This run uses the ASAP7 PDK with modified .lib files. The gates' delay, capacitance and power values were changed, so the results differ from those of the original ASAP7. The other PDK files (.lef, .gds, wire RC) are unchanged.

File: src/rtl/frame_store_ctrl.sv
// frame_store_ctrl: captures one active VGA frame of RGB332 pixels into BRAM, then replays it in raster order.
// Define FRAME_STORE_CHECKSUM_EN to build the additive checksum of the written frame; otherwise checksum reads 0.
module frame_store_ctrl #(
    parameter int H_ACTIVE = 640,
    parameter int V_ACTIVE = 400,
    parameter int ADDR_W   = 18
) (
    input  logic              clk,
    input  logic              reset_n,
    input  logic              store_bram,
    input  logic              capture,
    input  logic              vsync,
    input  logic [10:0]       hcount,
    input  logic [9:0]        vcount,
    input  logic [7:0]        pixel_in,
    output logic [1:0]        bram_state,
    output logic [ADDR_W-1:0] bram_addr,
    output logic              bram_we,
    output logic [7:0]        bram_din,
    output logic              frame_valid,
    output logic [15:0]       checksum
);

    typedef enum logic [1:0] {
        ST_IDLE    = 2'b00,
        ST_CAPTURE = 2'b01,
        ST_WRITING = 2'b10,
        ST_READING = 2'b11
    } state_t;

    localparam logic [10:0]       H_LIM     = 11'(H_ACTIVE);
    localparam logic [9:0]        V_LIM     = 10'(V_ACTIVE);
    localparam logic [ADDR_W-1:0] LAST_ADDR = ADDR_W'(H_ACTIVE * V_ACTIVE - 1);
    localparam logic [ADDR_W-1:0] ADDR_ONE  = ADDR_W'(1);

    state_t            r_state;
    logic [ADDR_W-1:0] r_addr;
    logic              r_we;
    logic [7:0]        r_din;
    logic [ADDR_W-1:0] r_cnt;
    logic              r_frame_valid;
    logic              r_vsync_d;
    logic              r_vs_fall;

    state_t            w_state_nxt;
    logic [ADDR_W-1:0] w_addr_nxt;
    logic              w_we_nxt;
    logic [7:0]        w_din_nxt;
    logic [ADDR_W-1:0] w_cnt_nxt;
    logic              w_valid_nxt;
    logic [ADDR_W-1:0] w_rd_base;
    logic              w_in_display;
    logic              w_wr_start;

    assign w_in_display = (hcount < H_LIM) && (vcount < V_LIM);
    assign w_wr_start   = (r_state == ST_CAPTURE) && store_bram && r_vs_fall;

    always_ff @(posedge clk or negedge reset_n) begin
        if (!reset_n) begin
            r_state       <= ST_IDLE;
            r_addr        <= '0;
            r_we          <= 1'b0;
            r_din         <= '0;
            r_cnt         <= '0;
            r_frame_valid <= 1'b0;
            r_vsync_d     <= 1'b1;
            r_vs_fall     <= 1'b0;
        end else begin
            // NOTE: non-blocking assignments so every register samples pre-edge values, independent of statement order.
            r_state       <= w_state_nxt;
            r_addr        <= w_addr_nxt;
            r_we          <= w_we_nxt;
            r_din         <= w_din_nxt;
            r_cnt         <= w_cnt_nxt;
            r_frame_valid <= w_valid_nxt;
            r_vsync_d     <= vsync;
            r_vs_fall     <= r_vsync_d & ~vsync;
        end
    end

    always_comb begin
        // NOTE: every signal driven here gets a default first, so no path can infer a latch.
        w_state_nxt = r_state;
        w_addr_nxt  = r_addr;
        w_we_nxt    = 1'b0;
        w_din_nxt   = r_din;
        w_cnt_nxt   = r_cnt;
        w_valid_nxt = r_frame_valid;
        w_rd_base   = r_vs_fall ? '0 : r_cnt;

        unique case (r_state)
            ST_IDLE: begin
                w_addr_nxt = '0;
                if (capture && store_bram) begin
                    w_state_nxt = ST_CAPTURE;
                end
            end

            ST_CAPTURE: begin
                if (!store_bram) begin
                    w_state_nxt = ST_IDLE;
                    w_addr_nxt  = '0;
                    w_valid_nxt = 1'b0;
                end else if (w_wr_start) begin
                    w_state_nxt = ST_WRITING;
                    w_valid_nxt = 1'b0;
                    w_cnt_nxt   = '0;
                end
            end

            ST_WRITING: begin
                if (!store_bram) begin
                    w_state_nxt = ST_IDLE;
                    w_addr_nxt  = '0;
                    w_valid_nxt = 1'b0;
                end else if (w_in_display) begin
                    w_we_nxt   = 1'b1;
                    w_din_nxt  = pixel_in;
                    w_addr_nxt = r_cnt;
                    w_cnt_nxt  = r_cnt + ADDR_ONE;
                    if (r_cnt == LAST_ADDR) begin
                        w_state_nxt = ST_READING;
                        w_valid_nxt = 1'b1;
                        w_cnt_nxt   = '0;
                    end
                end
            end

            ST_READING: begin
                if (!store_bram) begin
                    w_state_nxt = ST_IDLE;
                    w_addr_nxt  = '0;
                end else begin
                    if (capture) begin
                        w_state_nxt = ST_CAPTURE;
                    end
                    // Saturate at the last stored pixel so replay never reads unwritten space.
                    if (w_in_display) begin
                        w_addr_nxt = w_rd_base;
                        w_cnt_nxt  = (w_rd_base == LAST_ADDR) ? w_rd_base : w_rd_base + ADDR_ONE;
                    end else begin
                        w_cnt_nxt = w_rd_base;
                    end
                end
            end

            default: w_state_nxt = ST_IDLE;
        endcase
    end

`ifdef FRAME_STORE_CHECKSUM_EN
    logic [15:0] r_checksum;

    always_ff @(posedge clk or negedge reset_n) begin
        if (!reset_n) begin
            r_checksum <= '0;
        end else if (w_wr_start) begin
            r_checksum <= '0;
        end else if (w_we_nxt) begin
            r_checksum <= r_checksum + {8'h00, pixel_in};
        end
    end

    assign checksum = r_checksum;
`else
    assign checksum = '0;
`endif

    assign bram_state  = r_state;
    assign bram_addr   = r_addr;
    assign bram_we     = r_we;
    assign bram_din    = r_din;
    assign frame_valid = r_frame_valid;

endmodule

File: config.mk
export PLATFORM = asap7
export DESIGN_NAME = frame_store_ctrl
export DESIGN_NICKNAME = d
export VERILOG_FILES = /design/src/rtl/frame_store_ctrl.sv
export SDC_FILE = /design/constraint.sdc
export NUM_CORES = 1
export LEC_CHECK = 0
export ABC_AREA = 1
export BC_NLDM_LIB_FILES = /design/modified/asap7sc7p5t_AO_RVT_FF_nldm_211120.lib /design/modified/asap7sc7p5t_INVBUF_RVT_FF_nldm_220122.lib /design/modified/asap7sc7p5t_OA_RVT_FF_nldm_211120.lib /design/modified/asap7sc7p5t_SIMPLE_RVT_FF_nldm_211120.lib /design/modified/asap7sc7p5t_SEQ_RVT_FF_nldm_220123.lib
export BUFFER_PORTS_ARGS = -buffer_cell BUFx2_ASAP7_75t_R
export CORE_ASPECT_RATIO = 1.25
export CORE_MARGIN = 1
export CORE_UTILIZATION = 62
export CORNER = BC
export DETAILED_ROUTE_END_ITERATION = 10
export PLACE_DENSITY = 0.88
export RECOVER_POWER = 25
export SETUP_SLACK_MARGIN = 40.0
export SLEW_MARGIN = 30
export SYNTH_ARGS = -nofsm -noshare
export SYNTH_HDL_FRONTEND = slang
export SYNTH_SLANG_ARGS = --single-unit
File: constraint.sdc
# times in ps, capacitances in fF
create_clock -name clk -period 880 [get_ports clk]
set_input_delay 220 -clock clk [delete_from_list [all_inputs] [get_ports clk]]
set_output_delay 220 -clock clk [all_outputs]
set_load 5 [all_outputs]
File: asap7_excerpts/config.mk
# From asap7/config.mk (excerpt)
# A value set with ?= is a default, which the design's own settings replace.
export DONT_USE_CELLS          = *x1p*_ASAP7* *xp*_ASAP7*
export DONT_USE_CELLS          += SDF* ICG*
export IO_PLACER_H             ?= M4
export IO_PLACER_V             ?= M5
export MIN_ROUTING_LAYER       ?= M2
export MIN_CLK_ROUTING_LAYER   ?= M4
export MAX_ROUTING_LAYER       ?= M7
File: asap7_excerpts/tech.lef
# From asap7/lef/asap7_tech_1x_201209.lef (excerpt)
LAYER M1
  TYPE ROUTING ;
  DIRECTION VERTICAL ;
  PITCH 0.036 ;
  WIDTH 0.018 ;
END M1
LAYER M2
  TYPE ROUTING ;
  DIRECTION HORIZONTAL ;
  WIDTH 0.018 ;
  PITCH 0.045 0.036 ;
END M2
LAYER M3
  TYPE ROUTING ;
  DIRECTION VERTICAL ;
  PITCH 0.036 ;
  WIDTH 0.018 ;
END M3
LAYER M4
  TYPE ROUTING ;
  DIRECTION HORIZONTAL ;
  PITCH 0.048 ;
  WIDTH 0.024 ;
END M4
LAYER M5
  TYPE ROUTING ;
  DIRECTION VERTICAL ;
  PITCH 0.048 ;
  WIDTH 0.024 ;
END M5
LAYER M6
  TYPE ROUTING ;
  DIRECTION HORIZONTAL ;
  PITCH 0.064 ;
  WIDTH 0.032 ;
END M6
LAYER M7
  TYPE ROUTING ;
  DIRECTION VERTICAL ;
  PITCH 0.064 ;
  WIDTH 0.032 ;
  TYPE ROUTING ;
  DIRECTION VERTICAL ;
END M7
# From asap7/lef/asap7sc7p5t_28_R_1x_220121a.lef (excerpt)
SITE asap7sc7p5t
  CLASS CORE ;
  SIZE 0.054 BY 0.270 ;
END asap7sc7p5t
File: asap7_excerpts/setRC.tcl
# From asap7/setRC.tcl (excerpt)
# kohm/um and fF/um, for estimates until the routed wires are extracted.
set_layer_rc -layer M2 -resistance 4.62311E-02 -capacitance 1.84542E-01
set_layer_rc -layer M3 -resistance 3.63251E-02 -capacitance 1.53955E-01
set_layer_rc -layer M4 -resistance 2.03083E-02 -capacitance 1.89434E-01
set_layer_rc -layer M5 -resistance 1.93005E-02 -capacitance 1.71593E-01
set_layer_rc -layer M6 -resistance 1.18619E-02 -capacitance 1.76146E-01
set_layer_rc -layer M7 -resistance 1.25311E-02 -capacitance 1.47030E-01
set_wire_rc -signal -resistance 3.23151E-02 -capacitance 1.73323E-01
set_wire_rc -clock -resistance 5.13971E-02 -capacitance 1.44549E-01
File: asap7_excerpts/modified/cells.lib
/* modified .lib: these are not the original PDK's values */
/* An excerpt, not the whole library; the values are the modified ones that the flow read. Cells:
   for some kinds of gate, the type with the most total area after synthesis of run 1. Some cells of
   the worst setup path after synthesis of run 1 are included. Delay tables are given for some arcs
   of that path, cut to the rows and columns near its slews and loads. Of an arc's conditions, only
   those that set its delay on the path are kept. Further tables are examples, with their first few
   index points only. Units and nominal conditions, the same in each file, are given once.
   Everything else is left out. */
/* /design/modified/asap7sc7p5t_AO_RVT_FF_nldm_211120.lib (modified) */
library (asap7sc7p5t_AO_RVT_FF_nldm_211120) {
  delay_model : table_lookup;
  capacitive_load_unit (1,ff);
  leakage_power_unit : "1pW";
  time_unit : "1ps";
  voltage_unit : "1V";
  nom_voltage : 0.77;
  lu_table_template (delay_template_7x7_x1) {
    variable_1 : input_net_transition;
    variable_2 : total_output_net_capacitance;
  }
  cell (AO21x1_ASAP7_75t_R) {
    area : 0.08748;
    leakage_power () {
      value : 59.871;
    }
    pin (Y) {
      direction : output;
      function : "(A1 * A2) + (B)";
      max_capacitance : 46.08;
      timing () {
        related_pin : "A1";
        timing_sense : positive_unate;
        timing_type : combinational;
        cell_rise (delay_template_7x7_x1) {
          index_1 ("5, 10, 20");
          index_2 ("0.72, 1.44, 2.88");
          values ( \
            "19.6888, 23.321, 29.8267", \
            "21.0907, 24.7288, 31.2259", \
            "23.4118, 27.1165, 33.6827" \
          );
        }
      }
    }
    pin (A1) {
      direction : input;
      capacitance : 0.502206;
      rise_capacitance : 0.502206;
      fall_capacitance : 0.495394;
    }
    pin (A2) {
      direction : input;
      capacitance : 0.51368;
      rise_capacitance : 0.51368;
      fall_capacitance : 0.513541;
    }
    pin (B) {
      direction : input;
      capacitance : 0.513915;
      rise_capacitance : 0.507723;
      fall_capacitance : 0.513915;
    }
  }
}
/* /design/modified/asap7sc7p5t_INVBUF_RVT_FF_nldm_220122.lib (modified) */
library (asap7sc7p5t_INVBUF_RVT_FF_nldm_211120) {
  lu_table_template (delay_template_7x7_x1) {
    variable_1 : input_net_transition;
    variable_2 : total_output_net_capacitance;
  }
  cell (BUFx2_ASAP7_75t_R) {
    area : 0.0729;
    leakage_power () {
      value : 59.1454;
    }
    pin (Y) {
      direction : output;
      function : "A";
      max_capacitance : 92.16;
      timing () {
        related_pin : "A";
        timing_sense : positive_unate;
        timing_type : combinational;
        cell_rise (delay_template_7x7_x1) {
          index_1 ("20, 40");
          index_2 ("2.88, 5.76, 11.52, 23.04");
          values ( \
            "26.5783, 32.186, 42.8137, 63.722", \
            "31.7621, 37.3883, 48.1174, 69.0348" \
          );
        }
      }
    }
    pin (A) {
      direction : input;
      capacitance : 0.617435;
      rise_capacitance : 0.617435;
      fall_capacitance : 0.617075;
    }
  }
  cell (INVx1_ASAP7_75t_R) {
    area : 0.04374;
    leakage_power () {
      value : 23.8098;
    }
    pin (Y) {
      direction : output;
      function : "!A";
      max_capacitance : 46.08;
      timing () {
        related_pin : "A";
        timing_sense : negative_unate;
        timing_type : combinational;
        cell_rise (delay_template_7x7_x1) {
          index_1 ("5, 10, 20");
          index_2 ("0.72, 1.44");
          values ( \
            "5.50842, 7.60293", \
            "7.07598, 9.38648", \
            "9.29438, 12.3634" \
          );
        }
      }
    }
    pin (A) {
      direction : input;
      capacitance : 0.567484;
      rise_capacitance : 0.567453;
      fall_capacitance : 0.567484;
    }
  }
}
/* /design/modified/asap7sc7p5t_OA_RVT_FF_nldm_211120.lib (modified) */
library (asap7sc7p5t_OA_RVT_FF_nldm_211120) {
  lu_table_template (delay_template_7x7_x1) {
    variable_1 : input_net_transition;
    variable_2 : total_output_net_capacitance;
  }
  power_lut_template (power_template_7x7_x1) {
    variable_1 : input_transition_time;
    variable_2 : total_output_net_capacitance;
  }
  cell (OAI21x1_ASAP7_75t_R) {
    area : 0.11664;
    leakage_power () {
      value : 85.1644;
    }
    pin (Y) {
      direction : output;
      function : "(!A1 * !A2) + (!B)";
      max_capacitance : 46.08;
      timing () {
        related_pin : "A2";
        timing_sense : negative_unate;
        timing_type : combinational;
        cell_rise (delay_template_7x7_x1) {
          index_1 ("5, 10");
          index_2 ("0.72, 1.44, 2.88");
          values ( \
            "8.07984, 10.0704, 13.9857", \
            "9.32476, 11.3436, 15.2763" \
          );
        }
      }
      internal_power () {
        related_pin : "B";
        when : "(!A1 * A2)";
        rise_power (power_template_7x7_x1) {
          index_1 ("5, 10");
          index_2 ("0.72, 1.44, 2.88");
          values ( \
            "0.748713, 0.76319, 0.783325", \
            "0.731368, 0.740104, 0.758562" \
          );
        }
      }
    }
    pin (A1) {
      direction : input;
      capacitance : 1.20203;
      rise_capacitance : 1.20203;
      fall_capacitance : 1.18817;
    }
    pin (A2) {
      direction : input;
      capacitance : 1.04655;
      rise_capacitance : 1.04528;
      fall_capacitance : 1.04655;
    }
    pin (B) {
      direction : input;
      capacitance : 1.33752;
      rise_capacitance : 1.33692;
      fall_capacitance : 1.33752;
    }
  }
}
/* /design/modified/asap7sc7p5t_SIMPLE_RVT_FF_nldm_211120.lib (modified) */
library (asap7sc7p5t_SIMPLE_RVT_FF_nldm_250407) {
  lu_table_template (delay_template_7x7) {
    variable_1 : input_net_transition;
    variable_2 : total_output_net_capacitance;
  }
  power_lut_template (power_template_7x7) {
    variable_1 : input_transition_time;
    variable_2 : total_output_net_capacitance;
  }
  cell (AND2x2_ASAP7_75t_R) {
    area : 0.08748;
    cell_leakage_power : 99.6146;
    leakage_power () {
      value : 99.6146;
    }
    pin (Y) {
      direction : output;
      function : "(A * B)";
      max_capacitance : 92.16;
      timing () {
        related_pin : "A";
        timing_sense : positive_unate;
        timing_type : combinational;
        cell_rise (delay_template_7x7) {
          index_1 ("5, 10");
          index_2 ("1.44, 2.88");
          values ( \
            "21.4033, 25.0682", \
            "22.8319, 26.4933" \
          );
        }
      }
    }
    pin (A) {
      direction : input;
      capacitance : 0.486353;
      rise_capacitance : 0.486353;
      fall_capacitance : 0.476643;
    }
    pin (B) {
      direction : input;
      capacitance : 0.496229;
      rise_capacitance : 0.49548;
      fall_capacitance : 0.496229;
    }
  }
  cell (NAND2x1_ASAP7_75t_R) {
    area : 0.08748;
    cell_leakage_power : 57.688;
    leakage_power () {
      value : 57.688;
    }
    pin (Y) {
      direction : output;
      function : "(!A) + (!B)";
      max_capacitance : 46.08;
      timing () {
        related_pin : "B";
        timing_sense : negative_unate;
        timing_type : combinational;
        cell_rise (delay_template_7x7) {
          index_1 ("5, 10, 20");
          index_2 ("0.72, 1.44, 2.88, 5.76");
          values ( \
            "9.46901, 12.6344, 18.6613, 30.3432", \
            "11.8619, 15.0729, 21.1131, 32.8768", \
            "15.2702, 19.5168, 26.2425, 38.028" \
          );
        }
      }
      internal_power () {
        related_pin : "B";
        rise_power (power_template_7x7) {
          index_1 ("5, 10, 20");
          index_2 ("0.72, 1.44, 2.88");
          values ( \
            "0.32374, 0.353953, 0.381596", \
            "0.29527, 0.321483, 0.351971", \
            "0.285205, 0.300886, 0.321924" \
          );
        }
      }
    }
    pin (A) {
      direction : input;
      capacitance : 1.00345;
      rise_capacitance : 1.00345;
      fall_capacitance : 0.972138;
    }
    pin (B) {
      direction : input;
      capacitance : 1.00491;
      rise_capacitance : 1.00341;
      fall_capacitance : 1.00491;
    }
  }
  cell (NOR2x1_ASAP7_75t_R) {
    area : 0.08748;
    cell_leakage_power : 51.3776;
    leakage_power () {
      value : 51.3776;
    }
    pin (Y) {
      direction : output;
      function : "(!A * !B)";
      max_capacitance : 46.08;
      timing () {
        related_pin : "A";
        timing_sense : negative_unate;
        timing_type : combinational;
        cell_rise (delay_template_7x7) {
          index_1 ("5, 10");
          index_2 ("0.72, 1.44");
          values ( \
            "12.7678, 16.3226", \
            "15.0612, 18.7295" \
          );
        }
      }
    }
    pin (A) {
      direction : input;
      capacitance : 1.26375;
      rise_capacitance : 1.22119;
      fall_capacitance : 1.26375;
    }
    pin (B) {
      direction : input;
      capacitance : 1.28086;
      rise_capacitance : 1.28086;
      fall_capacitance : 1.27859;
    }
  }
  cell (OR2x2_ASAP7_75t_R) {
    area : 0.08748;
    pin (Y) {
      direction : output;
      function : "(A) + (B)";
      max_capacitance : 92.16;
      timing () {
        related_pin : "A";
        timing_sense : positive_unate;
        timing_type : combinational;
        cell_rise (delay_template_7x7) {
          index_1 ("5, 10, 20");
          index_2 ("1.44, 2.88");
          values ( \
            "15.4264, 17.9701", \
            "17.112, 19.6491", \
            "20.2888, 22.8258" \
          );
        }
      }
    }
    pin (A) {
      direction : input;
      capacitance : 0.597084;
      rise_capacitance : 0.583971;
      fall_capacitance : 0.597084;
    }
    pin (B) {
      direction : input;
      capacitance : 0.594924;
      rise_capacitance : 0.594924;
      fall_capacitance : 0.59433;
    }
  }
  cell (OR4x1_ASAP7_75t_R) {
    area : 0.10206;
    cell_leakage_power : 39.6083;
    leakage_power () {
      value : 39.6083;
    }
    pin (Y) {
      direction : output;
      function : "(A) + (B) + (C) + (D)";
      max_capacitance : 46.08;
    }
    pin (A) {
      direction : input;
      capacitance : 0.683207;
      rise_capacitance : 0.683207;
      fall_capacitance : 0.681595;
    }
    pin (B) {
      direction : input;
      capacitance : 0.638191;
      rise_capacitance : 0.62623;
      fall_capacitance : 0.638191;
    }
    pin (C) {
      direction : input;
      capacitance : 0.636827;
      rise_capacitance : 0.623653;
      fall_capacitance : 0.636827;
    }
    pin (D) {
      direction : input;
      capacitance : 0.655661;
      rise_capacitance : 0.641337;
      fall_capacitance : 0.655661;
    }
  }
  cell (TIEHIx1_ASAP7_75t_R) {
    area : 0.04374;
    cell_leakage_power : 0.994573;
    leakage_power () {
      value : 0.994573;
    }
    pin (H) {
      direction : output;
      function : "1";
    }
  }
  cell (XNOR2x2_ASAP7_75t_R) {
    area : 0.16038;
    pin (Y) {
      direction : output;
      function : "(A * B) + (!A * !B)";
      max_capacitance : 92.16;
      timing () {
        related_pin : "B";
        timing_sense : negative_unate;
        timing_type : combinational;
        when : "!A";
        cell_fall (delay_template_7x7) {
          index_1 ("20, 40, 80");
          index_2 ("1.44, 2.88");
          values ( \
            "32.0977, 35.1031", \
            "35.1634, 38.1413", \
            "39.455, 42.4103" \
          );
        }
      }
    }
    pin (A) {
      direction : input;
      capacitance : 1.21211;
      rise_capacitance : 1.20493;
      fall_capacitance : 1.21211;
    }
    pin (B) {
      direction : input;
      capacitance : 1.13606;
      rise_capacitance : 1.13606;
      fall_capacitance : 1.0284;
    }
  }
  cell (XOR2x2_ASAP7_75t_R) {
    area : 0.16038;
    cell_leakage_power : 173.492;
    leakage_power () {
      value : 173.492;
    }
    pin (Y) {
      direction : output;
      function : "(A * !B) + (!A * B)";
      max_capacitance : 92.16;
    }
    pin (A) {
      direction : input;
      capacitance : 1.11533;
      rise_capacitance : 1.02897;
      fall_capacitance : 1.11533;
    }
    pin (B) {
      direction : input;
      capacitance : 1.21155;
      rise_capacitance : 1.21155;
      fall_capacitance : 1.20422;
    }
  }
}
/* /design/modified/asap7sc7p5t_SEQ_RVT_FF_nldm_220123.lib (modified) */
library (asap7sc7p5t_SEQ_RVT_FF_nldm_220123) {
  lu_table_template (delay_template_7x7) {
    variable_1 : input_net_transition;
    variable_2 : total_output_net_capacitance;
  }
  power_lut_template (passive_power_template_7x1) {
    variable_1 : input_transition_time;
  }
  cell (DFFASRHQNx1_ASAP7_75t_R) {
    area : 0.37908;
    leakage_power () {
      value : 165.884;
    }
    pin (QN) {
      direction : output;
      function : "IQN";
      max_capacitance : 46.08;
      timing () {
        related_pin : "CLK";
        timing_sense : non_unate;
        timing_type : rising_edge;
        cell_rise (delay_template_7x7) {
          index_1 ("5, 10, 20");
          index_2 ("0.72, 1.44, 2.88");
          values ( \
            "70.1934, 76.904, 87.9803", \
            "73.0721, 79.8019, 90.8835", \
            "78.2169, 84.9475, 96.0281" \
          );
        }
      }
    }
    pin (CLK) {
      direction : input;
      capacitance : 0.573593;
      rise_capacitance : 0.573593;
      fall_capacitance : 0.573372;
      internal_power () {
        when : "(!D * !RESETN * !SETN * !QN)";
        rise_power (passive_power_template_7x1) {
          index_1 ("5, 10, 20");
          values ( \
            "0.505095, 0.497787, 0.490708" \
          );
        }
      }
    }
    pin (D) {
      direction : input;
      capacitance : 0.710709;
      rise_capacitance : 0.710709;
      fall_capacitance : 0.707383;
    }
    pin (RESETN) {
      direction : input;
      capacitance : 0.915316;
      rise_capacitance : 0.915316;
      fall_capacitance : 0.912345;
    }
    pin (SETN) {
      direction : input;
      capacitance : 1.32748;
      rise_capacitance : 1.32481;
      fall_capacitance : 1.32748;
    }
    ff (IQN,IQNN) {
      clear : "!SETN";
      clocked_on : "CLK";
      next_state : "!D";
      preset : "!RESETN";
    }
  }
}
Results with the modified .lib:
======== Cells and area after synthesis of run 1, for the excerpt's cell types ========
cells by type
  cell              number  area of all instances (um^2)
  DFFASRHQNx1       50      18.954
  OAI21x1           85      9.914
  NAND2x1           70      6.124
  INVx1             106     4.636
  OR4x1             44      4.491
  BUFx2             39      2.843
  OR2x2             28      2.449
  XOR2x2            8       1.283
  AO21x1            13      1.137
  NOR2x1            9       0.787
  AND2x2            7       0.612
  XNOR2x2           1       0.160
  TIEHIx1           1       0.044
  other types (19)  57      6.517
  all cells         518     59.953

======== Slew, load and delay along the worst setup path after synthesis of run 1 ========
No wires, ideal clock.
start of the path
  kind .................................... input port to flip-flop
  input arrival ........................... 220.0 ps
arc by arc
  cell     arc      edge in and out  input slew (ps)  load (fF)  cell delay (ps)
  OR2x2    A to Y   rise to rise     0.0              0.57       12.2
  INVx1    A to Y   rise to fall     5.9              1.00       6.0
  NAND2x1  B to Y   fall to rise     7.3              1.19       12.7
  INVx1    A to Y   rise to fall     19.3             1.55       11.0
  NAND2x1  B to Y   fall to rise     13.3             5.34       32.9
  INVx2    A to Y   rise to fall     56.9             4.55       19.1
  OAI21x1  B to Y   fall to rise     24.3             3.14       14.2
  BUFx2    A to Y   rise to rise     27.5             9.26       40.6
  XNOR2x2  B to Y   rise to fall     41.8             1.05       34.5
  OAI21x1  A2 to Y  fall to rise     9.4              1.34       10.9
  OAI21x1  B to Y   rise to fall     23.0             0.57       10.2
  INVx1    A to Y   fall to rise     13.6             0.71       7.8
end of the path
  arrival ................................. 432.1 ps
  data required time ...................... 851.7 ps
  slack ................................... 419.6 ps

Results with the modified .lib:
==> reports/summary.md, run 1 <==
The floorplan row count came out at 40. The total of fill cells in the finished design is 521, and the final critical-path share of the clock period is 0.576. Once detail routing completed, the nets flagged for antenna violations numbered 0. Family with the most delay on the worst path: buffers and inverters. The final-report hold violation count came out at 0. The starting density of the core came out at 0.635. The critical path goes through BUFx2 -> OR2x2 -> INVx1 -> NAND2x1 -> INVx1 -> NAND2x1 -> AO21x2 -> INVx2 -> NAND2x1 -> INVx1 -> OAI21x1 -> OAI21x1 -> INVx1.

Routability-driven placement finished with a final weighted congestion of 0.563. For the reported leakage power, the log shows 0.0275 uW. The tools report the number of warnings reported in the yosys synthesis log as 1. Across the run, the number of max-cap violations was 0. Once the clock tree was built, the setup fixing pass inserted 0 buffers. The largest family of logic cells by synthesized area is simple AND/OR/NAND/NOR gates.

For the count of nets after finishing, the log shows 635. Counting every instance in the synthesized netlist gives 518. The number of gates resized after cts was 0. The H-tree generated during clock tree synthesis spans 2 levels. Hold repair after CTS inserted 0 buffers.

In the detailed route, the total length drawn on M4 is 112 um. The worst-case headroom to the max-slew limit came out at 0.467. TritonCTS created 5 clock buffers. The buffer type at the clock tree root is BUFx4_ASAP7_75t_R. After synthesis, the netlist uses 32 different library cells. The die boundary width came out at 10.8 um.

In this run the count of I/O pins placed on the die edge is 80. The synthesized-area fraction occupied by adder cells works out to 0. After synthesis the cells add up to 60.0 um^2. The start point of the critical path was hcount[10].

Buffers placed on the I/O ports in this run total 52. The critical path in this run is classified as in -> reg. STA classifies the critical path endpoint as a register. The number of buffers and inverters on the critical path is 6. Yosys attributes the largest share of cell area to DFFASRHQNx1_ASAP7_75t_R (32%), OAI21x1_ASAP7_75t_R (17%), NAND2x1_ASAP7_75t_R (10%). Slowest library cell on the worst path: AO21x2_ASAP7_75t_R. The routed wire length per instance was 1.72 um. Before antenna repair, the detailed router went through 4 iterations. The final-report max-slew violation count was 0. Based on the critical path, the design can be clocked at up to 1.97 GHz.

Fraction of layout instances using a drive strength above 1: 0.209. Number of flip-flops and latches in the synthesized netlist: 50. Number of global-route vias before repair: 4272. The later pin in the worst-skew pair is clocked with a latency of 64 ps. For the first-pass GRT wire length, the log shows 1920 um. After detailed routing, the number of remaining DRC violations is 0. The pin count of the biggest net entering global routing was 37; the synthesized area per cell was 0.116 um^2. The launch instance of the worst register-to-register path is r_vs_fall. The tools report the worst vdd rail ir drop as 0.00368 V. Synthesized-area fraction occupied by xor and xnor cells: 0.0241. Total global routing overflow: 0. Hold timing on the final database bottoms out at a slack of 68.4 ps.

TritonCTS built the clock tree. The run finished with clean final reports. In this run the worst path has a maximum fanout of 22.

Detailed placement ended at an HPWL of 894 um. The area fraction in compound gates after synthesis is 0.231, and the maximum clock skew at final layout is 5.19 ps. Following the worst setup path forward leads to its endpoint at r_cnt[3]. The clock period could shrink to 507 ps. The overall track demand over capacity in global routing is 0.106. Of all cell types, the one taking the most synthesized area is DFFASRHQNx1_ASAP7_75t_R.

The data required time of the critical path was 920 ps. At the worst endpoint, the arrival time is 547 ps. The tightest min-delay check is of the reg -> reg type. After routing, the total negative slack on setup checks comes to 0 ps. The deepest clock path buffer count is 2, and the core outline area is 94.5 um^2. For the portion of the post-synthesis area used by sequential elements, the log shows 0.316. The area fraction in and, or, nand and nor cells after synthesis is 0.280, and the portion of synthesized cell area occupied by the leading cell type is 0.316.

The vias per cell is 6.58, and the measured slew at the worst slew-check pin is 170 ps. The die span in y came out at 13.0 um. Setup repair after global routing left no endpoint under its margin. The layout overhead on the synthesized area works out to 11.4%. The critical path runs through a total of 13 cells. The endpoint identified for the worst register-to-register timing path is r_cnt[3]. The final wirelength is 1180 um, and the number of cells on the worst reg-to-reg path is 10. For the M3 wire length, the log shows 635 um.

In this design, the critical path's most frequently occurring cell is INVx1_ASAP7_75t_R. Setup violations remaining at the end of the flow were counted as 0. In this design, the stage delay of the slowest critical-path cell is 70 ps. M2 wire length: 371 um. After clock tree synthesis, the clock-pin slew on the worst setup and hold paths is 33 ps. For this block, the initial DRC count from the detailed router was 136. The die covers 140 um^2. The clock drives 50 sinks. For this design the ratio of total power to cell area is 9710 nW/um^2. The worst register-to-register path has a setup slack of 406 ps. The final route contains 4489 vias. The antenna diode count was 0.

The worst setup path is launched from a primary input.
[area by class of cell]
class                      instances  area, um^2  area share
timing repair buffer              57        4.27      0.0640
tie                               66        2.89      0.0432
clock buffer                       6       0.948      0.0142
sequential                        50        19.0       0.284
multi-input combinational        309        32.1       0.481
clock inverter                     2       0.131     0.00197
tap                               80        2.33      0.0349
inverter                         112        5.16      0.0773
[worst min path at each step]
stage           startpoint           to  depth (start not counted)
3_5_place_dp   frame_valid  frame_valid                          1
4_1_cts        frame_valid  frame_valid                          1
5_1_grt        frame_valid  frame_valid                          1
6_report       frame_valid  frame_valid                          1
3_3_place_gp   frame_valid  frame_valid                          1
2_1_floorplan  frame_valid  frame_valid                          1
[synthesized netlist by cell type]
cell and instances:
XOR2x2_ASAP7_75t_R 8, NOR2x1_ASAP7_75t_R 9, AO21x2_ASAP7_75t_R 2, OA31x2_ASAP7_75t_R 3
TIEHIx1_ASAP7_75t_R 1, OR3x1_ASAP7_75t_R 17, OA211x2_ASAP7_75t_R 1, OAI22x1_ASAP7_75t_R 4
AOI21x1_ASAP7_75t_R 8, INVx1_ASAP7_75t_R 106, NAND2x1_ASAP7_75t_R 70, OAI21x1_ASAP7_75t_R 85
DFFASRHQNx1_ASAP7_75t_R 50, INVx2_ASAP7_75t_R 3, OA21x2_ASAP7_75t_R 3, BUFx2_ASAP7_75t_R 39
INVx6_ASAP7_75t_R 1, NOR2x2_ASAP7_75t_R 1, BUFx3_ASAP7_75t_R 3, BUFx12f_ASAP7_75t_R 1
OR4x1_ASAP7_75t_R 44, NAND2x2_ASAP7_75t_R 2, BUFx6f_ASAP7_75t_R 2, AO21x1_ASAP7_75t_R 13
AND3x1_ASAP7_75t_R 1, INVx4_ASAP7_75t_R 1, XNOR2x2_ASAP7_75t_R 1, OR2x2_ASAP7_75t_R 28
AND2x2_ASAP7_75t_R 7, NAND3x1_ASAP7_75t_R 2, INVx8_ASAP7_75t_R 1, TIELOx1_ASAP7_75t_R 1
[power breakdown]
group | leakage, uW | switching (uW) | internal (uW) | total (uW)
Combinational | 0.0220 | 183 | 173 | 357
Clock | 0.000629 | 31.6 | 33.0 | 64.5
Sequential | 0.00486 | 48.0 | 179 | 227
[flip-flops by register name (all words and copies together), names as in the netlist]
name / count
bram_we: 1
r_vsync_d: 1
r_cnt: 18
bram_addr: 18
frame_valid: 1
r_vs_fall: 1
bram_state: 2
bram_din: 8
[routing by layer]
| layer | part of all wire | track usage |
|---|---|---|
| M7 | 0 | 0 |
| M6 | 0 | 0 |
| M2 | 0.32 | 0.219 |
| M4 | 0.095 | 0.0220 |
| M3 | 0.54 | 0.236 |
| M5 | 0.047 | 0.0378 |
[cells by family after synthesis]
kind of cell	after synthesis
simple gates	181
flops	50
compound gates	119
other cells	2
buf+inv	157
xor+xnor	9
[worst reg2reg max path, stage by stage, from the launching register on]
cell and delay (ps):
DFFASRHQNx1_ASAP7_75t_R 124, INVx1_ASAP7_75t_R 64, NAND2x1_ASAP7_75t_R 35, AO21x1_ASAP7_75t_R 26, AO21x2_ASAP7_75t_R 53, INVx2_ASAP7_75t_R 73, NAND2x1_ASAP7_75t_R 37, INVx1_ASAP7_75t_R 13
OAI21x1_ASAP7_75t_R 9, OAI21x1_ASAP7_75t_R 11, INVx1_ASAP7_75t_R 10
[layout by cell type (no fill, tap or decap), drive strengths merged]
cell type,synthesis,final
OA21,3,3
OAI22,4,4
NAND3,2,2
AND3,1,1
INV,112,114
NOR2,10,10
BUF,45,63
AOI21,8,8
XOR2,8,8
TIELO,1,16
TIEHI,1,50
XNOR2,1,1
AND2,7,7
AO21,15,15
OR4,44,44
NAND2,72,72
OR2,28,28
OA31,3,3
OAI21,85,85
OA211,1,1
DFFASRHQN,50,50
OR3,17,17
[through the flow]
step	std cells	setup slack (ps)	instance area [um^2]	total power, uW	utilization
CTS	680	329	66.6	647	0.704
global route	682	363	66.8	666	0.707
finish	682	373	66.8	648	0.707
detailed placement	672	313	65.5	585	0.693
global placement	672	316	65.5	579	0.693
floorplan	582	420	62.8	540	-
Note: power is estimated with default switching activity, not from simulation.
==> run 2, diff against run 1 <==
Settings changed: CORE_UTILIZATION 62 to 52, PLACE_DENSITY 0.88 to 0.79.
Clock period 880 ps to 430 ps, I/O delays scaled along.
Results with the modified .lib:
==> run 2 against run 1 <==
  * First-iteration DRC count decreased by 24%
  * Highest routed layer unchanged
  * Non-clock buffer count increased by 26
  * Final cell count increased by 4.8%
  * Flip-flop and latch count unchanged
  * Critical endpoint is now r_cnt[4]
  * Sequential share of layout area decreased by 1.2 points
  * Utilization decreased by 9.3 points
  * Clock power increased to 2.5 times the previous value
  * Final area increased by 4.4%
  * Clock skew decreased by 0.28 ps
  * Combinational power increased by 130%
  * Critical path type is now reg -> reg
  * Sequential power increased by 81%
==> reports/summary.md, run 2 (synthesized netlist as in run 1, its figures left out) <==
The run finished with clean final reports. The min-delay analysis places its worst path in the category in -> reg. The worst path needs 371 ps of the cycle, external delays included.

The placer congestion estimate was 0.595 (+5.8%); the layout overhead on the synthesized area was 16.3%. STA classifies the critical path startpoint as a register. The count of vias placed by the detailed router is 4485 (-0.089%), and the routed wire length per instance is 1.70 um (-1.2%). The count of endpoints failing setup in the final report came out at 0 (unchanged).

Number of DRC markers in iteration 0: 103 (-24%). The tools report the buffer type at the clock tree root as BUFx4_ASAP7_75t_R. The first-pass GRT wire length is 2000 um (+4.0%). For this run, the top clock speed supported by timing is 2.70 GHz. The data required time of the critical path was 475 ps (-446 ps); the floorplan row count was 44 (+10%). The worst setup path is captured at a register. The non-filler instance count after layout came out at 715 (+4.8%). The die span in y works out to 14.0 um (+7.8%). Number of design rule violations left after detail routing: 0 (unchanged). The logs give 50 (unchanged) for the number of clock sinks and 64 ps (about the same) for the insertion delay to the later sink of the worst-skew pair.

The count of boundary I/O pins came out at 80 (unchanged). The logs give 0 (unchanged) for the total global routing overflow and 68.2 um^2 (+4.1%) for the standard cell area after detailed placement. The final wirelength came out at 1220 um (+3.6%). Power density of the placed cells: 20200 nW/um^2 (+110%). The highest fanout seen on the critical path works out to 9 (-59%). The number of nets with antenna violations after detailed routing is 0 (unchanged). The logs give 0.293 (-0.057) for the part of the total power dissipated in sequential elements and 0 (unchanged) for the antenna diode count. The placed wire-length estimate is 949 um (+6.1%), and the logic gate share of total power is 0.590 (+0.040). The number of maximum-capacitance constraint violations was 0 (unchanged); the measured slew at the worst slew-check pin was 149 ps (-21.3 ps).

The critical path is of the reg -> reg type. The run gives 162 um^2 (+16%) as the area enclosed by the die boundary. Setup repair after global routing left no endpoint under its margin. The clock group share of total power was 0.117 (+0.017). The logs give 114 um^2 (+20%) for the core outline area and 0 (unchanged) for the final-report max-slew violation count. The number of global-route vias before repair is 4270 (-0.047%), and the final critical-path share of the clock period is 0.862. The maximum clock skew at final layout is 4.91 ps (-0.279 ps), and the setup TNS is 0 ps (unchanged). The deepest clock path buffer count was 2 (unchanged); the total iterations of the first detailed-routing run was 4 (unchanged). The tools report the reported leakage power as 0.0293 uW (+6.6%).

The die boundary width came out at 11.6 um (+7.5%). For the worst-case headroom to the max-slew limit, the log shows 0.534 (+0.0664). The library cell used most frequently in the layout, excluding fill and tap cells, is INVx1_ASAP7_75t_R. Clock-pin slew reported for the worst setup and hold paths after clock tree synthesis: 32 ps (about the same). The number of buffers added by the clock tree synthesis step was 5 (unchanged); the switching power share of the total was 0.391 (-0.0142). The overall power is 1400 uW (+120%), and the worst vdd rail ir drop is 0.00551 V (+50%). The run gives 0 (unchanged) as the number of gates resized after cts. For the final-report hold violation count, the log shows 0 (unchanged). The internal power consumption is 856 uW (+120%), and the data arrival time at the worst-slack endpoint is 415 ps (-132 ps). Number of buffers added on ports: 52 (unchanged).

Fraction of layout instances using a drive strength above 1: 0.242 (+0.0331). The number of cells after detailed placement is 706 (+5.1%). The count of nets after finishing is 661 (+4.1%).

The switching power total came out at 549 uW (+110%). Leaving out fill and tap cells, the most frequent cells in the layout are INVx1_ASAP7_75t_R (106), OAI21x1_ASAP7_75t_R (85), NAND2x1_ASAP7_75t_R (70), BUFx2_ASAP7_75t_R (53). Number of setup buffers added after CTS: 2 (+2). The logs give 32 (-14%) for the pin count of the biggest net entering global routing and 0.528 (-0.107) for the starting density of the core. For the post-route cell area, the log shows 69.7 um^2 (+4.4%).

The number of H-tree levels was 2 (unchanged); the post-route worst hold slack was 30.5 ps (-37.9 ps). The overall track demand over capacity in global routing came out at 0.0947 (-0.0114). The number of hold-repair buffers added at the cts stage was 0 (unchanged).

TritonCTS built the clock tree. The vias per cell was 6.27 (-4.7%).
run 2: layout make-up:
class	count	area, um^2
well taps	88	2.57
fillers	619	43.8
tie cells	66	2.89
inverters	112	5.16
clock buffers	7	1.39
flip-flops and latches	50	19.0
repair buffers	83	6.66
multi-input cells	309	32.1
run 2: per-layer routing:
layer	global-route usage	share of wire	routed length, um
M7	0	0	0
M6	0	0	0
M5	0.0342	0.053	64
M4	0.0182	0.094	115
M3	0.211	0.54	653
M2	0.194	0.32	384
run 2: critical path, cell delays in order, from the launching register on:
cell and delay [ps]:
DFFASRHQNx1_ASAP7_75t_R 112, INVx1_ASAP7_75t_R 23, NAND2x1_ASAP7_75t_R 30, OR4x1_ASAP7_75t_R 40, OAI21x1_ASAP7_75t_R 39, BUFx6f_ASAP7_75t_R 36
OR2x2_ASAP7_75t_R 21, NAND2x1_ASAP7_75t_R 11, OAI21x1_ASAP7_75t_R 16, OAI21x1_ASAP7_75t_R 10, INVx1_ASAP7_75t_R 10
run 2: final timing paths:
| check | from | endpoint | slack (ps) | cells after the start |
|---|---|---|---|---|
| worst max-delay path | r_cnt[2] | r_cnt[4] | 59 | 10 |
| worst min-delay path | vsync | r_vsync_d | 30 | 1 |
| worst max register to register | r_cnt[2] | r_cnt[4] | 59 | 10 |
| worst min register to register | frame_valid | frame_valid | 69 | 1 |
| max in group asynchronous | reset_n | bram_din[6] | 272 | 2 |
| min in group asynchronous | reset_n | bram_addr[7] | 32 | 1 |
run 2: power by group through the flow:
stage          Combinational (uW)  Sequential (uW)  Clock, uW
2_1_floorplan                 678              426          0
3_3_place_gp                  817              418          0
3_5_place_dp                  825              420          0
4_1_cts                       829              412        165
5_1_grt                       862              415        170
6_report                      829              412        164
run 2: stage by stage:
| step | worst slack, ps | utilization |
|---|---|---|
| after detailed placement | 31.0 | 0.600 |
| final | 59.2 | 0.614 |
| after global routing | 52.5 | 0.614 |
| after floorplan | 82.1 | - |
| after CTS | 65.7 | 0.614 |
| after global placement | 35.3 | 0.600 |
==> run 3, diff against run 2 <==
Settings changed: CORE_UTILIZATION 52 to 53, CTS_BUF_LIST from default to BUFx8_ASAP7_75t_R, PLACE_DENSITY 0.79 to 0.8.
Results with the modified .lib:
==> run 3 against run 2 <==
  * Maximum frequency is 0.16% lower
  * Hold slack better by 12 ps
  * Die area is 1.6% lower
  * Clock skew is 0.73 ps lower
  * Utilization is 1.3 points higher
  * Flip-flop and latch count stayed put
  * Clock power is 21% lower
  * Via count is 2.1% higher
  * Final area is 1.4% lower
  * Sequential share of layout area is 0.37 points higher
  * Count of clock-buffer cells in the layout is 2 lower
  * Critical path type unchanged
  * Largest cell class unchanged
==> reports/summary.md, run 3 (synthesized netlist as in run 1, its figures left out) <==
The flow ran to the end, and the final reports show no timing, DRC or antenna violations. The overall track demand over capacity in global routing is 0.0946 (about the same), and the final critical-path share of the clock period is 0.864 (+0.00134). The count of nets after finishing is 655 (-0.91%). The vias per cell is 6.48 (+3.2%), and the antenna diode count is 0 (unchanged).

Total of fill cells in the finished design: 581 (-6.1%). The number of nets with antenna violations after detailed routing is 0 (unchanged), and the time the final worst path needs with I/O delays and setup is 371 ps (+0.578 ps). STA classifies the critical path startpoint as a register. The standard cell area after detailed placement came out at 67.7 um^2 (-0.68%).

The first-pass GRT wire length is 2010 um (+0.35%). The type of the setup path with the least slack is reg -> reg. The total area of sequential cells is 19.0 um^2 (unchanged), and the insertion delay to the later sink of the worst-skew pair is 55 ps (-9 ps). The clock-pin slew reported for the worst setup and hold paths after clock tree synthesis is 21 ps (-11 ps), and the number of hold-repair buffers added at the cts stage is 0 (unchanged). The count of boundary I/O pins was 80 (unchanged).

The run gives 0 (unchanged) as the total global routing overflow. Setup repair after global routing left no endpoint under its margin. The tools report the placer congestion estimate as 0.605 (+1.6%). The deepest clock path buffer count was 2 (unchanged); the area enclosed by the die boundary was 160 um^2 (-1.6%). In this design, the critical path's most frequently occurring cell is OAI21x1_ASAP7_75t_R. The count of endpoints failing setup in the final report came out at 0 (unchanged). The reported leakage power is 0.0287 uW (-2.1%).

The data required time of the critical path came out at 461 ps (-14 ps). The commonest non-fill, non-tap cell in the layout is INVx1_ASAP7_75t_R. The library cells used most frequently in the layout, excluding fill and tap cells, are INVx1_ASAP7_75t_R (106), OAI21x1_ASAP7_75t_R (85), NAND2x1_ASAP7_75t_R (70), BUFx2_ASAP7_75t_R (53). The largest incremental delay on the critical path is 121 ps (+9 ps), and the non-filler instance count after layout is 707 (-1.1%).

The count of vias placed by the detailed router was 4578 (+2.1%). The final-report hold violation count was 0 (unchanged); the number of clock sinks was 50 (unchanged). Post-route cell area: 68.8 um^2 (-1.4%). The placed wire-length estimate is 944 um (-0.44%). The tools report the final wirelength as 1230 um (+1.2%). The number of buffers added on ports works out to 52 (unchanged).

The maximum clock skew at final layout came out at 4.18 ps (-0.732 ps). The fraction of layout instances using a drive strength above 1 was 0.235 (-0.00732). The tools report the setup TNS as 0 ps (unchanged). The core outline area was 110 um^2 (-3.4%); the highest fanout seen on the critical path was 10 (+1). For the number of DRC markers in iteration 0, the log shows 99 (-3.9%). The tree is rooted in a BUFx8_ASAP7_75t_R. The worst vdd rail ir drop was 0.00849 V (+54%); the routed length on M4 was 123 um (+7.0%). The total iterations of the first detailed-routing run is 3 (-1). For the number of buffers added by the clock tree synthesis step, the log shows 5 (unchanged). The tightest min-delay check is of the in -> reg type. The die boundary width works out to 11.5 um (-0.78%). The run gives 2.69 GHz (-0.16%) as the maximum operating frequency. Die span in y: 13.9 um (-0.81%). Utilization after layout: 0.627 (+0.0128). The starting density of the core came out at 0.546 (+0.0185). The number of setup buffers added after CTS is 0 (-2), and the number of H-tree levels is 2 (unchanged). The floorplan row count is 43 (-2.3%), and the number of gates resized after cts is 0 (unchanged).

The tools report the data arrival time at the worst-slack endpoint as 402 ps (-13 ps). The critical path buffer and inverter count was 2 (-1). TritonCTS built the clock tree. The critical path starts at r_cnt[1]. The run gives 700 (-0.85%) as the number of cells after detailed placement. The number of maximum-capacitance constraint violations was 0 (unchanged). For the number of design rule violations left after detail routing, the log shows 0 (unchanged). The critical path goes through OR2x2 -> OR4x1 -> OAI21x1 -> BUFx3 -> XNOR2x2 -> OAI21x1 -> OAI21x1 -> INVx1. The largest individual stage delay along the critical path comes from the cell DFFASRHQNx1_ASAP7_75t_R. The final-report max-slew violation count was 0 (unchanged); the routed wire length per instance was 1.74 um (+2.3%). The area growth from synthesis to layout is 14.7%. For the M2 wire length, the log shows 402 um (+4.7%). The tools report the pin count of the biggest net entering global routing as 37 (+16%).

On the critical path the largest part of the delay comes from flip-flops. M3 wire length: 649 um (-0.61%). The logs give 0.554 (+0.0207) for the worst-case headroom to the max-slew limit and 32.1 um^2 (unchanged) for the area occupied by multi-input gates. The tools report the number of global-route vias before repair as 4358 (+2.1%).

STA classifies the critical path endpoint as a register. The measured slew at the worst slew-check pin works out to 143 ps (-6.62 ps). The power density of the placed cells works out to 19700 nW/um^2 (-2.0%).

The hold path startpoint is vsync. Launch instance of the worst register-to-register path: r_cnt[1].
-- run 3: changes by cell type in the layout (fill, tap and decap cells not counted), sizes merged --
| cell | previous run | this run |
|---|---|---|
| BUF | 90 | 82 |
| INV | 112 | 114 |
-- run 3: metal layers --
metal | vias up | GRT usage
M7 | - | 0
M6 | 0 | 0
M5 | 2 | 0.0305
M4 | 58 | 0.0168
M3 | 313 | 0.212
M2 | 2437 | 0.198
M1 | 1768 | -
-- run 3: final timing paths --
check	cells after the start	slack, ps	to
max in group asynchronous	2	263	bram_addr[8]
max	8	59	r_cnt[0]
min	1	43	r_vsync_d
min reg2reg	1	68	frame_valid
min in group asynchronous	1	46	r_cnt[4]
max reg2reg	8	59	r_cnt[0]
-- run 3: final cells by class --
class,count,share of cell area
clock buffers,5,0.0127
clock inverters,2,0.00297
inverters,112,0.0751
multi-input cells,309,0.467
flip-flops and latches,50,0.276
well taps,86,0.0365
tie cells,66,0.0420
repair buffers,77,0.0884
-- run 3: worst register-to-register path, delay by kind of cell (launching register included) --
kind,cells,stage delay [ps]
buffers and inverters,2,54
XOR/XNOR,1,36
AO/OA/AOI/OAI,3,59
AND/OR/NAND/NOR,2,78
flip-flops,1,121
-- run 3: metrics by stage --
step	power (uW)	hold WS [ps]	setup WS (ps)
final	1360	42.9	58.7
after CTS	1360	42.6	60.3
after detailed placement	1230	67.1	32.7
after global routing	1400	41.0	49.1
after global placement	1220	66.8	35.1
after floorplan	1100	58.5	82.1
-- run 3: where the power goes --
group          total [uW]  leakage (uW)  internal, uW  switching (uW)
logic                 812        0.0232           380             432
registers             416       0.00486           366            49.5
clock network         130      0.000637          62.8            66.8
total                1360        0.0287           809             549
